===== src/rtl/icape2_wr_ctrl.sv =====
// icape2_wr_ctrl: buffers assembled 32-bit configuration words in a small FIFO
// and drains them into the Artix-7 ICAPE2 write port. Each burst is framed by
// a one-cycle LEAD (RDWRB low, CSIB high) and a one-cycle TAIL, so RDWRB only
// ever changes while CSIB is high. Data is bit-mirrored within each byte.
module icape2_wr_ctrl #(
    parameter int FIFO_DEPTH = 8,
    parameter int CNT_W      = 16
) (
    input  logic             clk,
    input  logic             rst,
    input  logic [31:0]      word_in,
    input  logic             word_valid,
    output logic             icap_csib,
    output logic             icap_rdwrb,
    output logic [31:0]      icap_din,
    output logic             busy,
    output logic             overflow,
    output logic [CNT_W-1:0] word_count
);

    localparam int AW = (FIFO_DEPTH > 1) ? $clog2(FIFO_DEPTH) : 1;
    localparam logic [AW:0] DEPTH_V = FIFO_DEPTH[AW:0];
    localparam logic [AW:0] OCC_ONE = {{AW{1'b0}}, 1'b1};

    typedef enum logic [1:0] {
        IDLE  = 2'd0,
        LEAD  = 2'd1,
        WRITE = 2'd2,
        TAIL  = 2'd3
    } state_t;

    state_t state_q, state_d;

    logic [31:0]      fifoMem [FIFO_DEPTH];
    logic [AW-1:0]    wrPtr_q;
    logic [AW-1:0]    rdPtr_q;
    logic [AW:0]      occ_q;
    logic [AW:0]      occ_d;

    logic             csib_q;
    logic             rdwrb_q;
    logic [31:0]      din_q;
    logic             busy_q;
    logic             overflow_q;
    logic [CNT_W-1:0] count_q;

    logic fifoFull;
    logic fifoEmpty;
    logic doPush;
    logic doPop;

    // ICAPE2 expects each byte bit-reversed relative to the usual bitstream order.
    function automatic logic [31:0] swapBits(input logic [31:0] w);
        logic [31:0] r;
        r = '0;
        for (int k = 0; k < 4; k++) begin
            for (int i = 0; i < 8; i++) begin
                r[8*k+i] = w[8*k+7-i];
            end
        end
        return r;
    endfunction

    assign fifoFull  = (occ_q == DEPTH_V);
    assign fifoEmpty = (occ_q == '0);
    // A push while full is refused even if a pop frees a slot this same cycle.
    assign doPush    = word_valid && !fifoFull;
    assign doPop     = ((state_q == LEAD) || (state_q == WRITE)) && !fifoEmpty;

    // Next occupancy: simultaneous push and pop leaves it unchanged.
    always_comb begin
        occ_d = occ_q;
        if (doPush && !doPop) begin
            occ_d = occ_q + OCC_ONE;
        end else if (!doPush && doPop) begin
            occ_d = occ_q - OCC_ONE;
        end
    end

    // Burst sequencing: a burst always opens with LEAD and closes with TAIL.
    always_comb begin
        state_d = state_q;
        case (state_q)
            IDLE:    if (!fifoEmpty) state_d = LEAD;
            LEAD:    state_d = WRITE;
            WRITE:   if (fifoEmpty) state_d = TAIL;
            TAIL:    state_d = IDLE;
            default: state_d = IDLE;
        endcase
    end

    // FIFO storage; needs no reset because the pointers define what is valid.
    always_ff @(posedge clk) begin
        if (doPush) begin
            fifoMem[wrPtr_q] <= word_in;
        end
    end

    // FIFO pointers, occupancy and the sticky drop flag.
    always_ff @(posedge clk or posedge rst) begin
        if (rst) begin
            wrPtr_q    <= '0;
            rdPtr_q    <= '0;
            occ_q      <= '0;
            overflow_q <= 1'b0;
        end else begin
            if (doPush) begin
                wrPtr_q <= wrPtr_q + 1'b1;
            end
            if (doPop) begin
                rdPtr_q <= rdPtr_q + 1'b1;
            end
            occ_q <= occ_d;
            if (word_valid && fifoFull) begin
                overflow_q <= 1'b1;
            end
        end
    end

    // FSM with registered ICAP outputs derived from the state being entered,
    // so RDWRB falls with LEAD and rises only when returning to IDLE.
    always_ff @(posedge clk or posedge rst) begin
        if (rst) begin
            state_q <= IDLE;
            csib_q  <= 1'b1;
            rdwrb_q <= 1'b1;
            din_q   <= '0;
            count_q <= '0;
            busy_q  <= 1'b0;
        end else begin
            state_q <= state_d;
            rdwrb_q <= (state_d == IDLE);
            csib_q  <= !doPop;
            busy_q  <= (state_d != IDLE) || (occ_d != '0);
            if (doPop) begin
                din_q   <= swapBits(fifoMem[rdPtr_q]);
                count_q <= count_q + 1'b1;
            end
        end
    end

    assign icap_csib  = csib_q;
    assign icap_rdwrb = rdwrb_q;
    assign icap_din   = din_q;
    assign busy       = busy_q;
    assign overflow   = overflow_q;
    assign word_count = count_q;

endmodule


===== config.mk =====
export PLATFORM = asap7
export DESIGN_NAME = icape2_wr_ctrl
export DESIGN_NICKNAME = d
export VERILOG_FILES = /design/src/rtl/icape2_wr_ctrl.sv
export SDC_FILE = /design/constraint.sdc
export NUM_CORES = 1
export LEC_CHECK = 0
export ABC_AREA = 0
export ABC_CLOCK_PERIOD_IN_PS = 915
export BUFFER_PORTS_ARGS = -buffer_cell BUFx2_ASAP7_75t_R
export CORE_UTILIZATION = 60
export CORNER = WC
export DETAILED_ROUTE_END_ITERATION = 10
export HOLD_SLACK_MARGIN = 10.0
export PLACE_DENSITY = 0.8
export SLEW_MARGIN = 15
export SYNTH_ARGS = -nofsm -noshare
export SYNTH_HDL_FRONTEND = slang
export SYNTH_SLANG_ARGS = --single-unit

===== constraint.sdc =====
# times in ps, capacitances in fF
create_clock -name clk -period 915 [get_ports clk]
set_input_delay 45.75 -clock clk [delete_from_list [all_inputs] [get_ports clk]]
set_output_delay 45.75 -clock clk [all_outputs]
set_load 0.5 [all_outputs]

==> metrics.yaml, run 1 <==
status:
  status: "complete, no violations"
critical_path:
  ff2ff_path_depth: 7
  cp-start-kind: "register"
  cp-end-kind: "register"
  worstSetupPathType: "register to register"
  cp_data_arrival_time_ps: 772
  required_ps: 1047
  rrSetupSlack_ps: 275
  reg2reg_to: "fifoMem[5][31]"
  r2r-start: "occ_q[1]"
  path_max_fanout: 38
global_route:
  grt_first_pass_wirelength_um: 6406
  grt_pass1_vias: 13320
  grt_start_max_net_pins: 81
  grt_use_total_pct: 11.08
  overflow: 0
sta:
  fmaxAchievable_mhz: 1563
  tns_ps: 0
  timing.final.hold_violations: 0
  timing.final.ws_setup_ps: 275.1
  rsz0062_at_grt: "false"
  slew-limit-headroom_pct: 15.09
  setup_viol: 0
  skew_ps: 12.30
  min_period_ps: 639.9
  slew_viol_final: 0
  worst_pin_slew_ps: 271.7
  period_share_pct: 69.93
synth:
  ys_seq_area_share_pct: 47.21
  ys_seq_elements: 320
  synth-main-ff-cell: "DFFHQNx1"
  ys_types: 29
  synth_area_per_cell_um2: 0.1296
  synthCells: 1617
  netlist_area_um2: 209.5
  yosysWarnings: 1
  ys_async_sr_fraction_pct: 20.00
job:
  drv_cap: 0
finish:
  nets: 1880
  area_growth_syn_to_layout_pct: 12.29
  drive_above_1_share_pct: 27.41
  multiInputGateArea_um2: 92.77
  seq_area_um2: 98.91
  fill_cells: 1713
  diodes: 0
route:
  via_count: 14650
  routed_via_density: 7.285
  drcViolationCount: 0
  ant_nets: 0
  drt_iter0_markers: 324
  wl_per_cell_um: 1.990
  wl_um: 4002
  drt_first_pass_iters: 4
floorplanning:
  rows: 68
  core_um2: 342.0
  die_height_um: 20.69
  start_util_pct: 61.26
  dieArea_um2: 428.0
  io_pins: 87
  die_w_um: 20.69
min_path:
  hp-start: "word_valid"
  holdPathEnd: "occ_q[3]"
  min_delay_path_depth: 4
  min_path_type: "input pin to register"
power_and_ir_drop:
  p_clk_share_pct: 14.5
  p_int_mw: 1.216
  ir_worst_vdd_uv: 2768
  p_comb_share_pct: 45.8
  p_sw_mw: 0.6002
  p_per_area_mw_per_mm2: 7730
  power_frac_seq_pct: 39.6
  switching_share_pct: 33.00
  leakage_nw: 2438
clocking:
  cts.clk_slew.worst_paths_ps: 23
  postCtsSetupRepairBufs: 0
  clk_latency_ps: 143
  htreeDepth: 2
  cts_tree: "built"
  cts_buffer_depth: 3
  root_buffer: "BUFx4"
  cts_made_buffers: 40
  clock_sinks: 320
place:
  pre_cts_ws_ps: 304.2
  hpwl_um: 2292
  io_buffer_count: 86
  gp_congestion: 0.5558
[power groups by stage]
stage	Combinational (mW)	Clock (mW)	Sequential, mW
4_1_cts	0.828	0.265	0.721
3_5_place_dp	0.798	0	0.731
2_1_floorplan	0.716	0	0.718
5_1_grt	0.875	0.277	0.730
3_3_place_gp	0.790	0	0.729
6_report	0.833	0.265	0.721
[sequential cells by signal (all words and copies together), names as in the netlist]
name and flops:
state_q 2, icap_csib 1, occ_q 4, icap_rdwrb 1, icap_din 32, fifoMem 256
word_count 16, overflow 1, rdPtr_q 3, wrPtr_q 3, busy 1
[timing repair]
| action | CTS | global route |
|---|---|---|
| hold endpoints to repair | 323 | 3 |
| gates resized for setup | 0 | 0 |
| hold buffers | 131 | 1 |
[stage by stage]
step | utilization [%] | hold WS, ps | instances | total power [mW] | area (um^2)
2_1_floorplan | - | 56.35 | 1680 | 1.434 | 212.3
3_3_place_gp | 63.01 | 95.97 | 1805 | 1.519 | 215.5
3_5_place_dp | 63.01 | 95.96 | 1805 | 1.529 | 215.5
4_1_cts | 68.69 | 10.09 | 2008 | 1.814 | 234.9
5_1_grt | 68.79 | 12.95 | 2011 | 1.882 | 235.3
6_report | 68.79 | 16.43 | 2011 | 1.819 | 235.3
[synth_stat cells (2+ instances only)]
cell	count	area (um^2)
OR5x1	4	0.4666
AND3x1	68	5.949
AO21x1	262	22.92
OR4x1	4	0.4082
NOR2x1	170	14.87
OR3x1	72	6.299
NAND2x1	161	14.08
AOI21x1	2	0.2333
INVx1	192	8.398
BUFx2	121	8.821
AND2x2	5	0.4374
BUFx6f	4	0.5832
OA211x2	130	15.16
OAI21x1	2	0.2333
XNOR2x1	4	0.6998
DFFASRHQNx1	64	24.26
DFFHQNx1	256	74.65
OA21x2	33	3.368
AND4x1	36	3.674
XNOR2x2	18	2.887
[worst max-delay path by stage]
| stage | from | to | slack, ps | cells past startpoint |
|---|---|---|---|---|
| final | occ_q[1] | fifoMem[5][31] | 275 | 7 |
| after global routing | occ_q[1] | fifoMem[5][31] | 254 | 7 |
| after CTS | occ_q[0] | fifoMem[2][21] | 272 | 7 |
| after detailed placement | occ_q[1] | fifoMem[2][24] | 304 | 6 |
| after global placement | occ_q[1] | fifoMem[2][0] | 318 | 6 |
| after floorplan | state_q[0] | word_count[12] | 424 | 6 |
[worst max-delay path, stage by stage, from the launching register on]
cell and delay, ps:
DFFASRHQNx1 135, NAND3x1 62, OA211x2 138, AND3x1 67, BUFx3 103, NOR2x1 43
AO21x1 40, BUFx2 29
[per-layer routing]
metal	vias to the layer above	share of wire, %	wire (um)	track usage (%)
M1	5751	-	-	-
M2	7926	38	1510	26.75
M3	876	49	1973	22.97
M4	97	11	431	2.153
M5	0	2.1	86	1.970
M6	0	0	0	0
M7	-	0	0	0
[area by class of cell]
class | instances | area share, %
Timing Repair Buffer | 248 | 7.845
Multi-Input combinational cell | 979 | 39.43
Tap cell | 136 | 1.686
Clock inverter | 2 | 0.06197
Tie cell | 64 | 1.190
Sequential cell | 320 | 42.04
Clock buffer | 70 | 4.140
Inverter | 192 | 3.607
[cells by family (layout without fill, tap and decap cells)]
logic type                after synthesis  in the layout  synth area share (%)
and+or+nand+nor                       526            526                 22.43
DFF                                   320            320                 47.21
AOI/OAI and AO/OA                     431            431                 20.14
buffers and inverters                 317            512                 8.496
other                                   1             64               0.02088
xor gates and xnor gates               22             22                 1.712
[placed cells by master (no fill, tap or decap), drive strengths merged, types with 64 or more instances in the layout]
cell type  netlist  final
OA211          130    130
TIEHI            1     64
NOR2           170    170
NAND2          161    161
AO21           262    262
DFFHQN         256    256
OR3             72     72
BUF            125    318
INV            192    194
DFFASRHQN       64     64
AND3            68     68
Power figures use the tool's default switching activity.
==> run 2: changes to the inputs <==
--- a/config.mk
+++ b/config.mk
@@ -6,13 +6,13 @@
 export NUM_CORES = 1
 export LEC_CHECK = 0
 export ABC_AREA = 0
-export ABC_CLOCK_PERIOD_IN_PS = 915
+export ABC_CLOCK_PERIOD_IN_PS = 530
 export BUFFER_PORTS_ARGS = -buffer_cell BUFx2_ASAP7_75t_R
-export CORE_UTILIZATION = 60
+export CORE_UTILIZATION = 55
 export CORNER = WC
 export DETAILED_ROUTE_END_ITERATION = 10
 export HOLD_SLACK_MARGIN = 10.0
-export PLACE_DENSITY = 0.8
+export PLACE_DENSITY = 0.78
 export SLEW_MARGIN = 15
 export SYNTH_ARGS = -nofsm -noshare
 export SYNTH_HDL_FRONTEND = slang
==> constraint.sdc (replaced) <==
# times in ps, capacitances in fF
create_clock -name clk -period 530 [get_ports clk]
set_input_delay 26.5 -clock clk [delete_from_list [all_inputs] [get_ports clk]]
set_output_delay 26.5 -clock clk [all_outputs]
set_load 0.5 [all_outputs]
==> run 2 against run 1 <==
  * First-iteration DRC count is 1.5% higher
  * Core utilization is 4.5 points lower
  * Clock-buffer cell count unchanged
  * Critical path depth unchanged
==> metrics.yaml, run 2 (same netlist as run 1, synthesis figures left out) <==
clocking:
  clock_sinks: 320  # unchanged
  clk_latency_ps: 143  # about the same
  cts_tree: "built"
  htreeDepth: 2  # unchanged
  cts_hold_buf: 157  # +20%
  cts_buffer_depth: 3  # unchanged
  cts_made_buffers: 40  # unchanged
  ctsResizeCount: 0  # unchanged
  cts.clk_slew.worst_paths_ps: 22  # about the same
  postCtsSetupRepairBufs: 0  # unchanged
  root_buffer: "BUFx4"
route:
  top_layer_used: "M5"
  wl_um: 4194  # +4.8%
  wl_m2_um: 1573  # +4.2%
  wl_per_cell_um: 2.026  # +1.8%
  drt_first_pass_iters: 4  # unchanged
  dr_wl_m3_um: 2062  # +4.5%
  ant_nets: 0  # unchanged
  drt_iter0_markers: 329  # +1.5%
  wl_m4_um: 455  # +5.6%
  drcViolationCount: 0  # unchanged
  routed_via_density: 7.229  # -0.77%
  via_count: 14960  # +2.1%
power_and_ir_drop:
  ir_worst_vdd_uv: 4614  # +67%
  p_per_area_mw_per_mm2: 13160  # +70%
  leakage_nw: 2503  # +2.7%
global_route:
  grt_pass1_vias: 13870  # +4.1%
  grt_start_max_net_pins: 67  # -17%
  overflow: 0  # unchanged
  grt_first_pass_wirelength_um: 6768  # +5.7%
  grt_use_total_pct: 11.00  # -0.079 points
finish:
  layout_commonest_cell: "BUFx2"
  area_growth_syn_to_layout_pct: 14.35
  largest_register: "fifoMem"
  mostFrequentLayoutCells: "BUFx2, AO21x1, DFFHQNx1"
  diodes: 0  # unchanged
  drive_above_1_share_pct: 29.36  # +1.9 points
  finalNonFillerCells: 2070  # +2.9%
  multiInputGateArea_um2: 92.77  # unchanged
  nets: 1931  # +2.7%
  fill_cells: 1995  # +16%
  largest_reg_flops: 256  # unchanged
  seq_area_um2: 98.91  # unchanged
place:
  hpwl_um: 2447  # +6.7%
  pre_cts_ws_ps: 65.18  # -239.0 ps
  io_buffer_count: 86  # unchanged
  dp_cells: 1829  # +1.3%
  gp_congestion: 0.5427  # -2.4%
critical_path:
  cp-end-kind: "register"
  worstSetupPathType: "register to register"
  cp-start-kind: "register"
  cp_data_arrival_time_ps: 637  # -135 ps
  slowest_stage: "DFFASRHQNx1"
  required_ps: 663  # -385 ps
  path_cells: "NAND3x1 > OA21x2 > AND4x1 > BUFx6f > NOR2x1 > AO21x1 > BUFx2"
  max_stage_delay_ps: 105  # -33 ps
  path_max_fanout: 52  # +37%
sta:
  rsz0062_at_grt: "false"
  tns_ps: 0  # unchanged
  period_share_pct: 95.15  # +25 points
  min_period_ps: 504.3  # -135.6 ps
  fmaxAchievable_mhz: 1983  # +27%
  skew_ps: 10.20  # -2.102 ps
  slew-limit-headroom_pct: 26.66  # +12 points
  setup_viol: 0  # unchanged
  timing.final.ws_setup_ps: 25.72  # -249.4 ps
  timing.final.hold_violations: 0  # unchanged
  slew_viol_final: 0  # unchanged
  hold_slack_ps: 16.70  # +0.2701 ps
  worst_pin_slew_ps: 234.7  # -37.02 ps
floorplanning:
  die_w_um: 21.52  # +4.0%
  core_um2: 372.7  # +9.0%
  io_pins: 87  # unchanged
  die_height_um: 21.52  # +4.0%
  dieArea_um2: 463.0  # +8.2%
  rows: 71  # +4.4%
  start_util_pct: 56.22  # -5.0 points
min_path:
  min_path_type: "input pin to async pin"
job:
  drv_cap: 0  # unchanged
status:
  status: "complete, no violations"
run 2: cell count changes in the layout (fill, tap and decap cells not counted), sizes merged:
| cell | previous run | this run |
|---|---|---|
| BUF | 318 | 369 |
| INV | 194 | 196 |
run 2: area by class of cell:
class | count | area share [%]
Clock buffer | 70 | 3.901
Clock inverter | 4 | 0.1095
Inverter | 192 | 3.536
Multi-Input combinational cell | 979 | 38.72
Sequential cell | 320 | 41.28
Tap cell | 142 | 1.728
Tie cell | 64 | 1.168
Timing Repair Buffer | 299 | 9.554
run 2: final timing paths:
check / startpoint / to / slack [ps] / depth (start not counted)
setup / recovery: occ_q[0] / fifoMem[4][18] / 26 / 7
hold / removal: rst / occ_q[1] / 17 / 6
setup reg to reg: occ_q[0] / fifoMem[4][18] / 26 / 7
hold reg to reg: fifoMem[7][8] / fifoMem[7][8] / 97 / 2
max in group asynchronous: rst / icap_csib / 365 / 6
min in group clk: word_in[1] / fifoMem[0][1] / 23 / 5
run 2: worst max-delay path: cells and delay by family, from the launching register on:
kind / cells / cell delay [ps]
flops: 1 / 105
compound gates: 2 / 104
buf+inv: 2 / 111
simple gates: 3 / 159
run 2: layer usage:
metal / up-vias / GRT usage (%)
M5: 0 / 2.137
M3: 879 / 22.61
M7: - / 0
M2: 8101 / 26.48
M6: 0 / 0
M4: 125 / 2.341
M1: 5858 / -
run 2: stage by stage:
| stage | cell area, um^2 | utilization (%) | total power [mW] |
|---|---|---|---|
| final | 239.6 | 64.29 | 3.153 |
| after detailed placement | 217.8 | 58.45 | 2.667 |
| after global routing | 239.6 | 64.29 | 3.272 |
| after floorplan | 212.3 | - | 2.474 |
| after global placement | 217.8 | 58.45 | 2.647 |
| after CTS | 238.9 | 64.10 | 3.151 |
run 2: power by group:
group	internal [mW]	switching (mW)
sequential	1.07	0.175
clock	0.249	0.194
combinational	0.786	0.681
==> run 3: changes to the inputs <==
--- a/config.mk
+++ b/config.mk
@@ -7,7 +7,7 @@
 export LEC_CHECK = 0
 export ABC_AREA = 0
 export ABC_CLOCK_PERIOD_IN_PS = 530
-export BUFFER_PORTS_ARGS = -buffer_cell BUFx2_ASAP7_75t_R
+export BUFFER_PORTS_ARGS = -buffer_cell BUFx4_ASAP7_75t_R
 export CORE_UTILIZATION = 55
 export CORNER = WC
 export DETAILED_ROUTE_END_ITERATION = 10
==> run 3 against run 2 <==
  * Highest routed layer unchanged
  * Non-clock buffer count fell by 33
  * Largest cell class unchanged
  * Sequential cell count is the same
  * Critical path depth did not move
  * Routed wire length increased by 1.3%
  * Power increased by 0.70%
  * Global-route usage is 0.10 points higher
  * Clock-buffer cell count fell by 1
  * Register-to-register slack lost 2 ps
  * Die area unchanged
  * First-iteration DRC count is 11% lower
==> metrics.yaml, run 3 (same netlist as run 1, synthesis figures left out) <==
status:
  status: "complete, no violations"
place:
  io_buffer_count: 86  # unchanged
  hpwl_um: 2470  # +0.96%
  pre_cts_ws_ps: 45.13  # -20.05 ps
  gp_congestion: 0.5423  # about the same
  dp_cells: 1828  # -0.055%
critical_path:
  startpoint: "occ_q[2]"
  cp-end-kind: "register"
  r2r-start: "occ_q[2]"
  reg2reg_to: "fifoMem[0][21]"
  rrSetupSlack_ps: 24  # -2 ps
  cp-start-kind: "register"
  crit_end: "fifoMem[0][21]"
  ff2ff_path_depth: 7  # unchanged
  path_max_fanout: 32  # -38%
  required_ps: 662  # about the same
  worstSetupPathType: "register to register"
  cp_data_arrival_time_ps: 638  # about the same
floorplanning:
  io_pins: 87  # unchanged
  rows: 71  # unchanged
  core_um2: 372.7  # unchanged
  start_util_pct: 56.22  # unchanged
  die_w_um: 21.52  # unchanged
  dieArea_um2: 463.0  # unchanged
  die_height_um: 21.52  # unchanged
global_route:
  overflow: 0  # unchanged
  grt_start_max_net_pins: 67  # unchanged
  grt_first_pass_wirelength_um: 6768  # unchanged
  grt_use_m2_pct: 26.55  # +0.073 points
  busiest_layer: "M2"
  use_m3_pct: 22.94  # +0.33 points
  grt_use_total_pct: 11.10  # +0.10 points
  use_m4_pct: 2.358  # +0.017 points
  grt_pass1_vias: 13720  # -1.1%
route:
  wl_um: 4247  # +1.3%
  routed_via_density: 7.292  # +0.88%
  wl_per_cell_um: 2.089  # +3.1%
  drt_iter0_markers: 294  # -11%
  ant_nets: 0  # unchanged
  via_count: 14830  # -0.92%
  drcViolationCount: 0  # unchanged
  drt_first_pass_iters: 4  # unchanged
clocking:
  cts.clk_slew.worst_paths_ps: 23  # about the same
  clk_latency_ps: 143  # about the same
  htreeDepth: 2  # unchanged
  cts_buffer_depth: 3  # unchanged
  cts_made_buffers: 40  # unchanged
  cts_tree: "built"
  clock_sinks: 320  # unchanged
  root_buffer: "BUFx4"
min_path:
  min_delay_path_depth: 5
  min_path_type: "input pin to register"
sta:
  hold_slack_ps: 22.89  # +6.195 ps
  setup_viol: 0  # unchanged
  rsz0062_at_grt: "false"
  slew-limit-headroom_pct: 25.24  # -1.4 points
  tns_ps: 0  # unchanged
  min_period_ps: 506.4  # +2.089 ps
  timing.final.hold_violations: 0  # unchanged
  skew_ps: 10.74  # +0.5423 ps
  slew_viol_final: 0  # unchanged
  timing.final.ws_setup_ps: 23.63  # -2.089 ps
  period_share_pct: 95.54  # +0.39 points
  fmaxAchievable_mhz: 1975  # -0.41%
  worst_pin_slew_ps: 239.2  # +4.541 ps
finish:
  largest_reg_flops: 256  # unchanged
  nets: 1898  # -1.7%
  drive_above_1_share_pct: 27.97  # -1.4 points
  finalNonFillerCells: 2033  # -1.8%
  area_growth_syn_to_layout_pct: 14.21
  mostFrequentLayoutCells: "AO21x1, DFFHQNx1, INVx1"
  fill_cells: 1997  # +0.10%
  utilization_pct: 64.21  # -0.078 points
  seq_area_um2: 98.91  # unchanged
  layout_commonest_cell: "AO21x1"
  multiInputGateArea_um2: 92.77  # unchanged
  diodes: 0  # unchanged
  largest_register: "fifoMem"
power_and_ir_drop:
  ir_worst_vdd_uv: 5619  # +22%
  p_per_area_mw_per_mm2: 13270  # +0.82%
  leakage_nw: 2538  # +1.4%
job:
  drv_cap: 0  # unchanged
## run 3: metrics by stage
step / instance area (um^2) / power (mW)
floorplan: 212.3 / 2.474
global placement: 219.9 / 2.667
detailed placement: 219.9 / 2.689
CTS: 239.3 / 3.173
global route: 239.3 / 3.292
finish: 239.3 / 3.175
## run 3: layer usage
metal	part of all wire, %	routed length [um]	vias to the layer above
M3	49	2092	902
M4	11	455	119
M6	0	0	0
M7	0	0	-
M1	-	-	5785
M2	38	1593	8019
M5	2.5	105	0
## run 3: repair_timing
item,in CTS,in global routing
setup buffers,0,0
endpoints found under the hold margin,292,0
gates resized for setup,0,0
hold buffers,135,0
## run 3: final cells by class
type,instances,area share [%]
multi-input cells,979,38.77
inverters,192,3.540
clock buffers,69,3.979
tie cells,64,1.170
well taps,142,1.730
flip-flops and latches,320,41.33
clock inverters,1,0.01828
repair buffers,266,9.462
## run 3: worst min path at each step
stage	slack (ps)	startpoint	end
after CTS	15	word_valid	overflow
after detailed placement	84	word_valid	overflow
after global routing	11	word_in[10]	fifoMem[5][10]
after floorplan	37	word_valid	overflow
final	23	word_in[11]	fifoMem[2][11]
after global placement	84	word_valid	overflow
## run 3: power by group
part,switching (mW),internal [mW]
sequential,0.173,1.07
combinational,0.683,0.804
clock,0.192,0.255
total,1.05,2.13
## run 3: worst max-delay path, cell delays in order (launching register included)
cell and delay [ps]:
DFFASRHQNx1 109, NAND3x1 58, OA21x2 65, AND4x1 57, BUFx3 89, NOR2x1 38, AO21x1 39, BUFx2 30
